===== config.mk =====
export PLATFORM = asap7
export DESIGN_NAME = instr_fetch_queue
export DESIGN_NICKNAME = d
export VERILOG_FILES = /design/src/rtl/instr_fetch_queue.sv
export SDC_FILE = /design/constraint.sdc
export NUM_CORES = 1
export LEC_CHECK = 0
export BUFFER_PORTS_ARGS = -buffer_cell BUFx2_ASAP7_75t_R
export CAP_MARGIN = 20
export CELL_PAD_IN_SITES_DETAIL_PLACEMENT = 0
export CELL_PAD_IN_SITES_GLOBAL_PLACEMENT = 1
export CORE_MARGIN = 1
export CORE_UTILIZATION = 45
export CORNER = TC
export DETAILED_ROUTE_END_ITERATION = 10
export PLACE_DENSITY_LB_ADDON = 0.1
export SYNTH_ARGS = -nofsm -noshare
export SYNTH_HDL_FRONTEND = slang
export SYNTH_SLANG_ARGS = --single-unit
export TNS_END_PERCENT = 100

===== constraint.sdc =====
# times in ps, capacitances in fF
create_clock -name clk_i -period 430 [get_ports clk_i]
set_input_delay 43 -clock clk_i [delete_from_list [all_inputs] [get_ports clk_i]]
set_output_delay 43 -clock clk_i [all_outputs]
set_load 2 [all_outputs]

===== src/rtl/instr_fetch_queue.sv =====
// Fetch front end: owns the PC, issues word fetches to a 1-cycle-latency
// instruction memory and buffers returned {pc, instruction} pairs in a small
// FIFO toward decode. Redirects from EX flush every younger fetch.
module instr_fetch_queue #(
  parameter logic [31:0] RESET_PC = 32'h0000_0000,
  parameter int          DEPTH    = 2
) (
  input  logic        clk_i,
  input  logic        rst_i,
  output logic        imem_req_o,
  output logic [31:0] imem_addr_o,
  input  logic [31:0] imem_rdata_i,
  input  logic        redirect_i,
  input  logic [31:0] redirect_pc_i,
  output logic        out_valid_o,
  input  logic        out_ready_i,
  output logic [31:0] out_insr_o,
  output logic [31:0] out_pc_o
);

  localparam int AW = (DEPTH > 1) ? $clog2(DEPTH) : 1;
  localparam int CW = $clog2(DEPTH + 1);

  typedef struct packed {
    logic [31:0] pc;
    logic [31:0] insr;
  } entry_t;

  entry_t        mem [DEPTH];
  logic [AW-1:0] rd_ptr;
  logic [AW-1:0] wr_ptr;
  logic [CW-1:0] count;
  logic [31:0]   pc;
  logic [31:0]   req_pc;
  logic          inflight;
  logic          kill;

  logic          pop;
  logic          push;
  logic [CW:0]   occ_after_pop;

  // Alignment bits of the redirect target are dropped on purpose.
  logic unused_redirect_lsbs;
  assign unused_redirect_lsbs = ^redirect_pc_i[1:0];

  // Handshake, issue and response-accept decisions for this cycle.
  always_comb begin
    // NOTE: every output of a combinational block gets a default first so no latch is inferred.
    out_valid_o   = 1'b0;
    pop           = 1'b0;
    push          = 1'b0;
    imem_req_o    = 1'b0;
    occ_after_pop = '0;

    out_valid_o   = (count != '0) && !redirect_i;
    pop           = out_valid_o && out_ready_i;
    // Slots committed next cycle: held entries plus the returning word, minus what leaves now.
    occ_after_pop = {1'b0, count} + {{CW{1'b0}}, inflight} - {{CW{1'b0}}, pop};
    imem_req_o    = !rst_i && !redirect_i && (occ_after_pop < (CW+1)'(DEPTH));
    // A response is kept only if it was not killed and no flush is happening now.
    push          = inflight && !kill && !redirect_i;
  end

  assign imem_addr_o = pc;
  assign out_insr_o  = mem[rd_ptr].insr;
  assign out_pc_o    = mem[rd_ptr].pc;

  // PC, in-flight tracking and FIFO pointer/count state.
  always_ff @(posedge clk_i) begin
    // NOTE: sequential state uses non-blocking assignments so every register samples pre-edge values.
    if (rst_i) begin
      pc       <= RESET_PC;
      req_pc   <= '0;
      inflight <= 1'b0;
      kill     <= 1'b0;
      rd_ptr   <= '0;
      wr_ptr   <= '0;
      count    <= '0;
    end else if (redirect_i) begin
      pc       <= {redirect_pc_i[31:2], 2'b00};
      inflight <= 1'b0;
      kill     <= inflight;
      rd_ptr   <= '0;
      wr_ptr   <= '0;
      count    <= '0;
    end else begin
      inflight <= imem_req_o;
      kill     <= 1'b0;
      if (imem_req_o) begin
        pc     <= pc + 32'd4;
        req_pc <= pc;
      end
      if (push) wr_ptr <= wr_ptr + 1'b1;
      if (pop)  rd_ptr <= rd_ptr + 1'b1;
      count <= count + CW'(push) - CW'(pop);
    end
  end

  // FIFO storage; cleared on reset so the head reads as zero out of reset.
  always_ff @(posedge clk_i) begin
    if (rst_i) begin
      // NOTE: the storage is tiny and the head must read zero after reset, so it is reset too.
      for (int i = 0; i < DEPTH; i++) mem[i] <= '0;
    end else if (push) begin
      mem[wr_ptr] <= '{pc: req_pc, insr: imem_rdata_i};
    end
  end

endmodule


==> summary.txt, run 1 <==
Run status
  • Status: finished with violations
  • Violated checks: hold timing

Clock network
  • CTS clk-pin slew, worst paths: 20 ps
  • Clock Latency Late Sink: 88 ps
  • H-tree Lvls: 4
  • Clock Tree Buf Depth: 2
  • CTS Root Cell: BUFx4
  • CTS tree: built
  • CTS Sinks: 191
  • Total CTS buffers: 17

Timing
  • Maximum clock frequency: 2350 MHz
  • Max-slew headroom: 3.00%
  • Final Skew: 7.76 ps
  • Worst-Margin Slew: 310 ps
  • Setup violators final: 0
  • Endpoints failing hold: 1
  • Final min period: 425 ps
  • Sum Neg Setup Slack: 0 ps
  • RSZ-0062 raised after global routing: no
  • Slew Viols, Final: 0
  • Final period util: 98.8%
  • Worst Hold Slack: -0.839 ps

Worst setup path
  • CP Data Required Time: 387 ps
  • Max FO, Critical Path: 124
  • Reg-to-reg critical path startpoint: count[1]$_SDFF_PP0_
  • Crit path kind: reg -> out
  • R2R cell count: 5
  • Startpoint type of the worst setup path: flip-flop
  • Worst reg-to-reg setup slack: 67 ps
  • Crit Reg-Reg Endpoint: req_pc[22]$_SDFFE_PP0P_
  • Crit. End Element: output port
  • CP arrival: 382 ps

Min path
  • Class of the worst hold path: in -> reg
  • Hold Path Origin: rst_i
  • Hold Path End: imem_addr_o[2]$_SDFFE_PP0P_
  • Cell depth of the worst hold path: 3

Global routing
  • GRT Overall Usage: 9.65%
  • Largest net degree at the start of global routing: 125
  • First-pass GRT wire length: 4340 µm
  • Vias in the first global route: 8681
  • Total global routing overflow: 0

Yosys
  • Seq/Total Area, Yosys: 44.0%
  • Post-Syn Area: 127 µm²
  • Area share of and/or/nand/nor cells after synthesis: 14.4%
  • Top cell type's share of synthesized area: 44.0%
  • Compound-Gate Fraction of Synth Area: 31.1%
  • Yosys warns: 1
  • Top cells by area, synth: DFFHQNx1, OA21x2, NAND2x1, INVx1, BUFx2
  • Largest family of logic cells by synthesized area: compound AO/OA/AOI/OAI gates
  • Yosys cell types: 31
  • Adder-Cell Fraction of Synth Area: 0%
  • Cell taking the most area after synthesis: DFFHQNx1
  • Gate Count Post-Synth: 965
  • XOR/XNOR Fraction of Synth Area: 0.886%
  • Post-synthesis average cell area: 0.131 µm²
  • Yosys reg bits: 191

Finish
  • Commonest non-fill, non-tap cells in the layout: BUFx2, DFFHQNx1, INVx1, OA21x2, NAND2x1
  • Commonest non-fill, non-tap cell in the layout: BUFx2
  • Share of layout cells above drive strength 1: 41.2%
  • Post-layout util: 55.3%
  • Synthesis-to-finish area growth: 20.3%
  • Layout net count: 1253
  • Antenna Cells: 0

Floorplan
  • Die width: 18.8 µm
  • DIE AREA: 353 µm²
  • Die height: 18.8 µm
  • Area of the core: 276 µm²
  • Row Count: 61
  • I/O pin count: 166
  • Initial Utilization: 45.9%

Flow run
  • MaxCap Viol Count: 0

Drt
  • DR WL/cell: 2.11 µm
  • DRC: 0
  • 1st-iter DRT viols: 174
  • Vias/cell: 7.07
  • M3 Wirelength: 1270 µm
  • Wire length on M2: 1190 µm
  • Antenna viol nets, final: 0
  • Post-Route WL: 2790 µm
  • DR vias: 9329
  • Pre-antenna DRT Iters: 5
  • WL M4: 253 µm

Placement
  • Placer Congestion: 0.535
  • IO buf count: 159
  • DP Wirelength: 1840 µm

Power and ir drop
  • Tot Pwr: 1.14 mW
  • VDD IR-drop max: 2.63 mV
  • Leakage: 143 nW
  • PD cells: 7450 mW/mm²
[registers in the layout (all words and copies together), names as in the netlist, named ones only]
signal / cells
req_pc: 30
mem: 124
wr_ptr: 1
kill: 1
imem_addr_o: 30
rd_ptr: 1
inflight: 1
count: 2
[per-stage QoR]
stage / cell area [µm²] / cells / setup WS [ps] / hold slack [ps]
6_report: 152 / 1320 / 5.31 / -0.839
5_1_grt: 152 / 1320 / 2.03 / 2.09
4_1_cts: 152 / 1319 / 2.99 / 1.79
3_5_place_dp: 138 / 1187 / 73.0 / 54.8
3_3_place_gp: 138 / 1187 / 75.0 / 54.5
2_1_floorplan: 127 / 968 / 105 / 49.7
[cells in the mapped netlist]
master / number
AO21x1: 54
AO221x1: 1
OR2x2: 7
AO222x2: 1
BUFx2: 76
OA21x2: 117
AND2x2: 7
OR3x1: 50
NOR3x1: 4
OA31x2: 1
AOI211x1: 5
XNOR2x2: 7
BUFx3: 2
TIELOx1: 1
OR4x1: 14
AND3x1: 11
DFFHQNx1: 191
OA211x2: 37
NAND3x1: 1
AOI21x1: 14
AO32x1: 13
BUFx6f: 3
INVx1: 136
NOR2x1: 6
OAI21x1: 33
OAI22x1: 31
AOI22x1: 2
NAND2x1: 92
AND4x1: 2
AO22x1: 40
OR5x1: 6
[layout make-up]
class / instances / area, µm²
fill: 1554 / 123
multi-input combinational: 556 / 58.9
sequential: 191 / 55.7
timing repair buffer: 279 / 20.8
inverter: 136 / 5.98
clock buffer: 20 / 4.13
tap: 122 / 3.56
clock inverter: 12 / 3.06
tie: 4 / 0.175
[worst max-delay path, cell delays in order (launching register included)]
cell	delay [ps]
DFFHQNx3	70
BUFx6f	45
NAND2x1	43
OA21x2	29
BUFx2	23
[worst max-delay path by stage]
stage                                start                            to
2_1_floorplan  imem_addr_o[3]$_SDFFE_PP0P_  imem_addr_o[23]$_SDFFE_PP0P_
3_3_place_gp           count[1]$_SDFF_PP0_       req_pc[19]$_SDFFE_PP0P_
3_5_place_dp           count[1]$_SDFF_PP0_       req_pc[19]$_SDFFE_PP0P_
4_1_cts                count[1]$_SDFF_PP0_                    imem_req_o
5_1_grt                          flip-flop                  out_pc_o[21]
6_report                         flip-flop                  out_pc_o[21]
[cells by family (layout without fill, tap and decap cells)]
kind of cell | Yosys count | after routing
compound gates | 349 | 349
flops | 191 | 191
other cells | 1 | 4
simple gates | 200 | 200
xor+xnor | 7 | 7
buf+inv | 217 | 447
[layer usage]
metal	vias up	GRT usage (%)	part of all wire, %
M7	-	0	0
M1	3736	-	-
M4	100	3.04	9.1
M2	5023	23.5	43
M6	0	0	0
M5	0	2.11	2.9
M3	470	18.6	46
[what timing repair did]
item	in CTS	in global routing
endpoints found under the setup margin	1	1
endpoints found under the hold margin	93	1
resized for setup	1	1
setup buffers	0	0
hold buffers	100	1
[power by group]
group	internal (mW)	switching (mW)	total, mW
sequential	0.545	0.0180	0.563
combinational	0.0623	0.0604	0.123
clock	0.223	0.227	0.449
Power figures use the tool's default switching activity.
==> inputs of run 2 (changes only) <==
--- a/config.mk
+++ b/config.mk
@@ -13,6 +13,7 @@
 export CORE_UTILIZATION = 45
 export CORNER = TC
 export DETAILED_ROUTE_END_ITERATION = 10
+export GPL_TIMING_DRIVEN = 0
 export PLACE_DENSITY_LB_ADDON = 0.1
 export SYNTH_ARGS = -nofsm -noshare
 export SYNTH_HDL_FRONTEND = slang
==> run 2 against run 1 <==
Net effect:
- setup slack gained 14 ps
- routed wire length grew 9.1%
- critical path type unchanged
- clock power shrank 4.9%
- die area is the same
- the flow now finishes without violations
- final area grew 2.4%
==> summary.txt, run 2 (synthesized netlist as in run 1, its figures left out) <==
Global routing
  • Largest net degree at the start of global routing: 20
  • GRT Overall Usage: 10.4%
  • First-pass GRT wire length: 4600 µm
  • Vias in the first global route: 8835
  • Total global routing overflow: 0

Power and ir drop
  • VDD IR-drop max: 2.55 mV
  • PD cells: 7170 mW/mm²
  • Leakage: 148 nW

Finish
  • Fillers: 1515
  • Max reg flops: 124
  • Layout net count: 1314
  • Synthesis-to-finish area growth: 23.2%
  • Antenna Cells: 0
  • Post-route insts no fill: 1381
  • Post-layout util: 56.6%
  • Multi-input gate area: 58.9 µm²
  • Share of layout cells above drive strength 1: 43.8%
  • Commonest non-fill, non-tap cells in the layout: BUFx2, DFFHQNx1, INVx1, OA21x2, NAND2x1
  • Largest Register: mem
  • Commonest non-fill, non-tap cell in the layout: BUFx2
  • Register area: 55.7 µm²

Placement
  • DP Wirelength: 2200 µm
  • Placer Congestion: 0.569
  • IO buf count: 158
  • Inst Count DP: 1248

Clock network
  • CTS Sinks: 191
  • CTS tree: built
  • CTS Root Cell: BUFx4
  • Clock Tree Buf Depth: 2
  • Clock Latency Late Sink: 89 ps
  • Setup Fix Bufs, Post-CTS: 0
  • H-tree Lvls: 4
  • Total CTS buffers: 17
  • CTS clk-pin slew, worst paths: 23 ps

Floorplan
  • Area of the core: 276 µm²
  • DIE AREA: 353 µm²
  • Die width: 18.8 µm
  • I/O pin count: 166
  • Die height: 18.8 µm
  • Row Count: 61
  • Initial Utilization: 45.9%

Worst setup path
  • CP arrival: 368 ps
  • Crit. End Element: output port
  • Crit path kind: reg -> out
  • Startpoint type of the worst setup path: flip-flop
  • Max FO, Critical Path: 10
  • CP Data Required Time: 387 ps

Timing
  • Final Skew: 8.36 ps
  • Slew Viols, Final: 0
  • Worst-Margin Slew: 86.2 ps
  • Setup violators final: 0
  • Sum Neg Setup Slack: 0 ps
  • Max-slew headroom: 73.1%
  • Maximum clock frequency: 2430 MHz
  • Final period util: 95.6%
  • RSZ-0062 raised after global routing: no
  • Endpoints failing hold: 0
  • Final min period: 411 ps

Drt
  • Post-Route WL: 3040 µm
  • Antenna viol nets, final: 0
  • DR WL/cell: 2.20 µm
  • DR vias: 9872
  • DRC: 0
  • 1st-iter DRT viols: 253
  • Vias/cell: 7.15
  • Pre-antenna DRT Iters: 4

Run status
  • Status: complete, no violations

Min path
  • Class of the worst hold path: in -> reg

Flow run
  • MaxCap Viol Count: 0
[run 2: cell count changes in the layout (fill, tap and decap cells not counted), moves of 2 or more]
| cell | before | now |
|---|---|---|
| BUFx2 | 260 | 336 |
| BUFx3 | 15 | 2 |
| DFFHQNx1 | 189 | 191 |
| CKINVDCx8 | 4 | 0 |
| INVx8 | 0 | 2 |
| CKINVDCx5p33 | 1 | 4 |
[run 2: path summary, 6_finish.rpt]
kind / cells after the start / slack, ps / startpoint / to
worst max-delay path: 8 / 19 / count[1]$_SDFF_PP0_ / imem_req_o
worst max register to register: 8 / 81 / imem_addr_o[3]$_SDFFE_PP0P_ / imem_addr_o[23]$_SDFFE_PP0P_
worst min register to register: 1 / 51 / req_pc[10]$_SDFFE_PP0P_ / mem[1][42]$_SDFFCE_PN0P_
worst min-delay path: 5 / 7 / redirect_pc_i[14] / imem_addr_o[14]$_SDFFE_PP0P_
[run 2: where the power goes]
part	switching (mW)	internal (mW)
sequential	0.0184	0.545
clock	0.228	0.199
combinational	0.0631	0.0652
total	0.310	0.809
[run 2: routing by layer]
layer | wire, µm | vias to the layer above | track usage (%)
M3 | 1400 | 515 | 19.9
M4 | 254 | 108 | 2.73
M5 | 82 | 2 | 2.30
M6 | 3 | 0 | 0
M2 | 1300 | 5389 | 26.2
M7 | 0 | - | 0
M1 | - | 3858 | -
[run 2: what timing repair did]
item / CTS / global route
endpoints found under the hold margin: 91 / 2
resized for setup: 1 / 1
setup endpoints to repair: 1 / 1
hold buffers: 99 / 2
[run 2: metrics by stage]
step | hold slack (ps) | area, µm² | power, mW | setup slack [ps]
floorplan | 49.7 | 127 | 0.658 | 105
global placement | 54.5 | 142 | 0.696 | 86.9
detailed placement | 54.9 | 142 | 0.696 | 85.7
CTS | 0.312 | 156 | 1.12 | 4.02
global route | 4.01 | 156 | 1.14 | 3.72
finish | 6.60 | 156 | 1.12 | 18.8
[run 2: layout make-up]
| type | instances | share of cell area, % |
|---|---|---|
| Buffer | 81 | 3.94 |
| Clock buffer | 19 | 2.34 |
| Clock inverter | 13 | 1.97 |
| Inverter | 136 | 3.82 |
| Multi-Input combinational cell | 556 | 37.7 |
| Sequential cell | 191 | 35.7 |
| Tap cell | 122 | 2.28 |
| Tie cell | 4 | 0.112 |
| Timing Repair Buffer | 259 | 12.1 |
[run 2: critical path: stages (launching register included)]
cell      delay, ps
DFFHQNx1         49
BUFx2            32
AO21x1           31
AO22x1           27
BUFx2            33
NAND2x2          24
INVx2            18
BUFx3            34
BUFx2            29
==> inputs of run 3 (changes only) <==
--- a/config.mk
+++ b/config.mk
@@ -5,6 +5,7 @@
 export SDC_FILE = /design/constraint.sdc
 export NUM_CORES = 1
 export LEC_CHECK = 0
+export ABC_AREA = 1
 export BUFFER_PORTS_ARGS = -buffer_cell BUFx2_ASAP7_75t_R
 export CAP_MARGIN = 20
 export CELL_PAD_IN_SITES_DETAIL_PLACEMENT = 0
==> constraint.sdc (replaced) <==
# times in ps, capacitances in fF
create_clock -name clk_i -period 430 [get_ports clk_i]
set_input_delay 43 -clock clk_i [delete_from_list [all_inputs] [get_ports clk_i]]
set_output_delay 43 -clock clk_i [all_outputs]
set_load 0.5 [all_outputs]
==> run 3 against run 2 <==
Net effect:
- highest routed layer is now M5
- critical path depth is the same
- area after synthesis is 4.6% higher
- synthesized cell count rose by 9.4%
- count of clock-buffer cells in the layout up 9
- sequential power down 0.7%
- setup slack got worse by 1.4 ps
- largest cell class unchanged
- critical endpoint unchanged
- combinational power increased by 5%
- fmax is 0.33% lower
- register-to-register slack better by 31 ps
- die area grew 4.2%
- core utilization is 1.0 points lower
- worst hold slack worse by 0.69 ps
- largest power group unchanged
==> summary.txt, run 3 <==
Timing
  • Sum Neg Setup Slack: 0 ps
  • Setup violators final: 0
  • Endpoints failing hold: 0
  • Maximum clock frequency: 2420 MHz
  • Final period util: 95.9%
  • Final min period: 413 ps
  • RSZ-0062 raised after global routing: no
  • Worst Hold Slack: 5.92 ps
  • Max-slew headroom: 70.1%
  • Worst-Margin Slew: 95.7 ps
  • Final Skew: 6.85 ps
  • Slew Viols, Final: 0

Yosys
  • Yosys reg bits: 191
  • Post-Syn Area: 133 µm²
  • Seq/Total Area, Yosys: 42.0%
  • Top cell type's share of synthesized area: 42.0%
  • Yosys warns: 1
  • XOR/XNOR Fraction of Synth Area: 1.09%
  • Main synth FF type: DFFHQNx1
  • Cell taking the most area after synthesis: DFFHQNx1
  • Post-synth top cells: INVx1, DFFHQNx1, NOR2x1
  • Adder-Cell Fraction of Synth Area: 0%
  • Synth async-reset ratio: 0%
  • Area share of and/or/nand/nor cells after synthesis: 17.6%
  • Top-count cell post-synth: INVx1
  • Yosys cell types: 29
  • Gate Count Post-Synth: 1056
  • Top cells by area, synth: DFFHQNx1, NOR2x1, INVx1, AO22x2, AO32x1
  • Compound-Gate Fraction of Synth Area: 28.1%
  • Post-synthesis average cell area: 0.126 µm²
  • Largest family of logic cells by synthesized area: compound AO/OA/AOI/OAI gates

Finish
  • Synthesis-to-finish area growth: 22.1%
  • Layout net count: 1410
  • Antenna Cells: 0
  • Largest Register: mem
  • Fillers: 1714
  • Share of layout cells above drive strength 1: 39.5%
  • Commonest non-fill, non-tap cells in the layout: BUFx2, INVx1, DFFHQNx1, NOR2x1, AO21x1
  • Max reg flops: 124
  • Post-route insts no fill: 1480
  • Commonest non-fill, non-tap cell in the layout: BUFx2

Flow run
  • MaxCap Viol Count: 0

Worst setup path
  • Slowest-stage cell, CP: DFFHQNx1
  • Startpoint type of the worst setup path: flip-flop
  • Critical Path, Cell by Cell: AOI21x1 > NAND2x2 > NAND2x2 > NAND2x2 > INVx2 > BUFx6f > BUFx12f > BUFx2
  • CP Data Required Time: 387 ps
  • CP arrival: 370 ps
  • Crit. End Element: output port
  • Critical path's most frequent cell: NAND2x2
  • Worst reg-to-reg setup slack: 112 ps
  • Crit path kind: reg -> out
  • CP bufs+invs: 4
  • Slowest cell delay on critical path: 74 ps
  • Max FO, Critical Path: 10
  • Top Family by Delay on Critical Path: buffers and inverters

Power and ir drop
  • PD cells: 7270 mW/mm²
  • Leakage: 148 nW
  • VDD IR-drop max: 3.40 mV

Clock network
  • Hold Buf Count CTS: 106
  • CTS tree: built
  • CTS Sinks: 191
  • Setup Fix Bufs, Post-CTS: 0
  • Clock Latency Late Sink: 87 ps
  • Total CTS buffers: 17
  • Clock Tree Buf Depth: 2
  • CTS Root Cell: BUFx4
  • H-tree Lvls: 4
  • CTS resizes: 0
  • CTS clk-pin slew, worst paths: 19 ps

Drt
  • Vias/cell: 6.47
  • Antenna viol nets, final: 0
  • DRC: 0
  • DR vias: 9581
  • 1st-iter DRT viols: 164
  • Pre-antenna DRT Iters: 3
  • DR WL/cell: 1.97 µm
  • Post-Route WL: 2920 µm

Placement
  • IO buf count: 158
  • Placer Congestion: 0.532
  • DP Wirelength: 2190 µm
  • Inst Count DP: 1343

Floorplan
  • Row Count: 63
  • Initial Utilization: 45.5%
  • DIE AREA: 367 µm²
  • Die height: 19.2 µm
  • I/O pin count: 166
  • Die width: 19.2 µm
  • Area of the core: 291 µm²

Min path
  • Class of the worst hold path: in -> reg

Run status
  • Status: complete, no violations

Global routing
  • First-pass GRT wire length: 4520 µm
  • Vias in the first global route: 9071
  • Largest net degree at the start of global routing: 17
  • GRT Overall Usage: 9.75%
  • Total global routing overflow: 0
[run 3: logic make-up after synthesis]
group,count (synthesis)
compound gates,325
flops,191
buf+inv,278
xor+xnor,9
other cells,1
simple gates,252
[run 3: where the power goes]
part	leakage [nW]	internal [mW]	switching, mW
Combinational	96.4	0.0677	0.0671
Sequential	42.2	0.547	0.0119
Clock	9.22	0.290	0.193
[run 3: worst register-to-register path, stage delays in order, from the launching register on]
cell and delay, ps:
DFFHQNx1 72, NOR2x1 41, NAND2x1 36, NOR2x1 35, NAND2x1 46, INVx1 27, NAND2x1 20, NAND3x1 13
AOI21x1 13
[run 3: per-layer routing]
metal	wire [µm]	vias up	track usage (%)
M2	1230	5114	22.0
M3	1420	362	20.4
M4	185	88	2.50
M1	-	4017	-
M7	0	-	0
M6	0	0	0
M5	80	0	2.38
[run 3: path summary, 6_finish.rpt]
kind / depth (start not counted) / from / end
min reg2reg: 1 / rd_ptr$_SDFFE_PP0P_ / flip-flop
max reg2reg: 8 / imem_addr_o[2]$_SDFFE_PP0P_ / imem_addr_o[21]$_SDFFE_PP0P_
min: 4 / rst_i / imem_addr_o[5]$_SDFFE_PP0P_
max: 8 / count[0]$_SDFF_PP0_ / imem_req_o
[run 3: stage by stage]
step / utilization, % / worst slack, ps / instance area, µm² / total power, mW
after floorplan: - / 144 / 133 / 0.660
after global placement: 50.8 / 111 / 148 / 0.697
after detailed placement: 50.8 / 111 / 148 / 0.697
after CTS: 55.6 / 16.9 / 162 / 1.18
after global routing: 55.6 / 1.72 / 162 / 1.20
final: 55.6 / 17.4 / 162 / 1.18
[run 3: layout make-up]
type                    count  area, µm²  area share, %
flip-flops and latches    191       55.7           34.4
multi-input cells         586       62.1           38.4
clock buffers              28       5.93           3.67
inverters                 207       9.10           5.62
repair buffers            264       19.2           11.9
clock inverters             3      0.277          0.171
well taps                 126       3.67           2.27
plain buffers              71       5.66           3.50
tie cells                   4      0.175          0.108
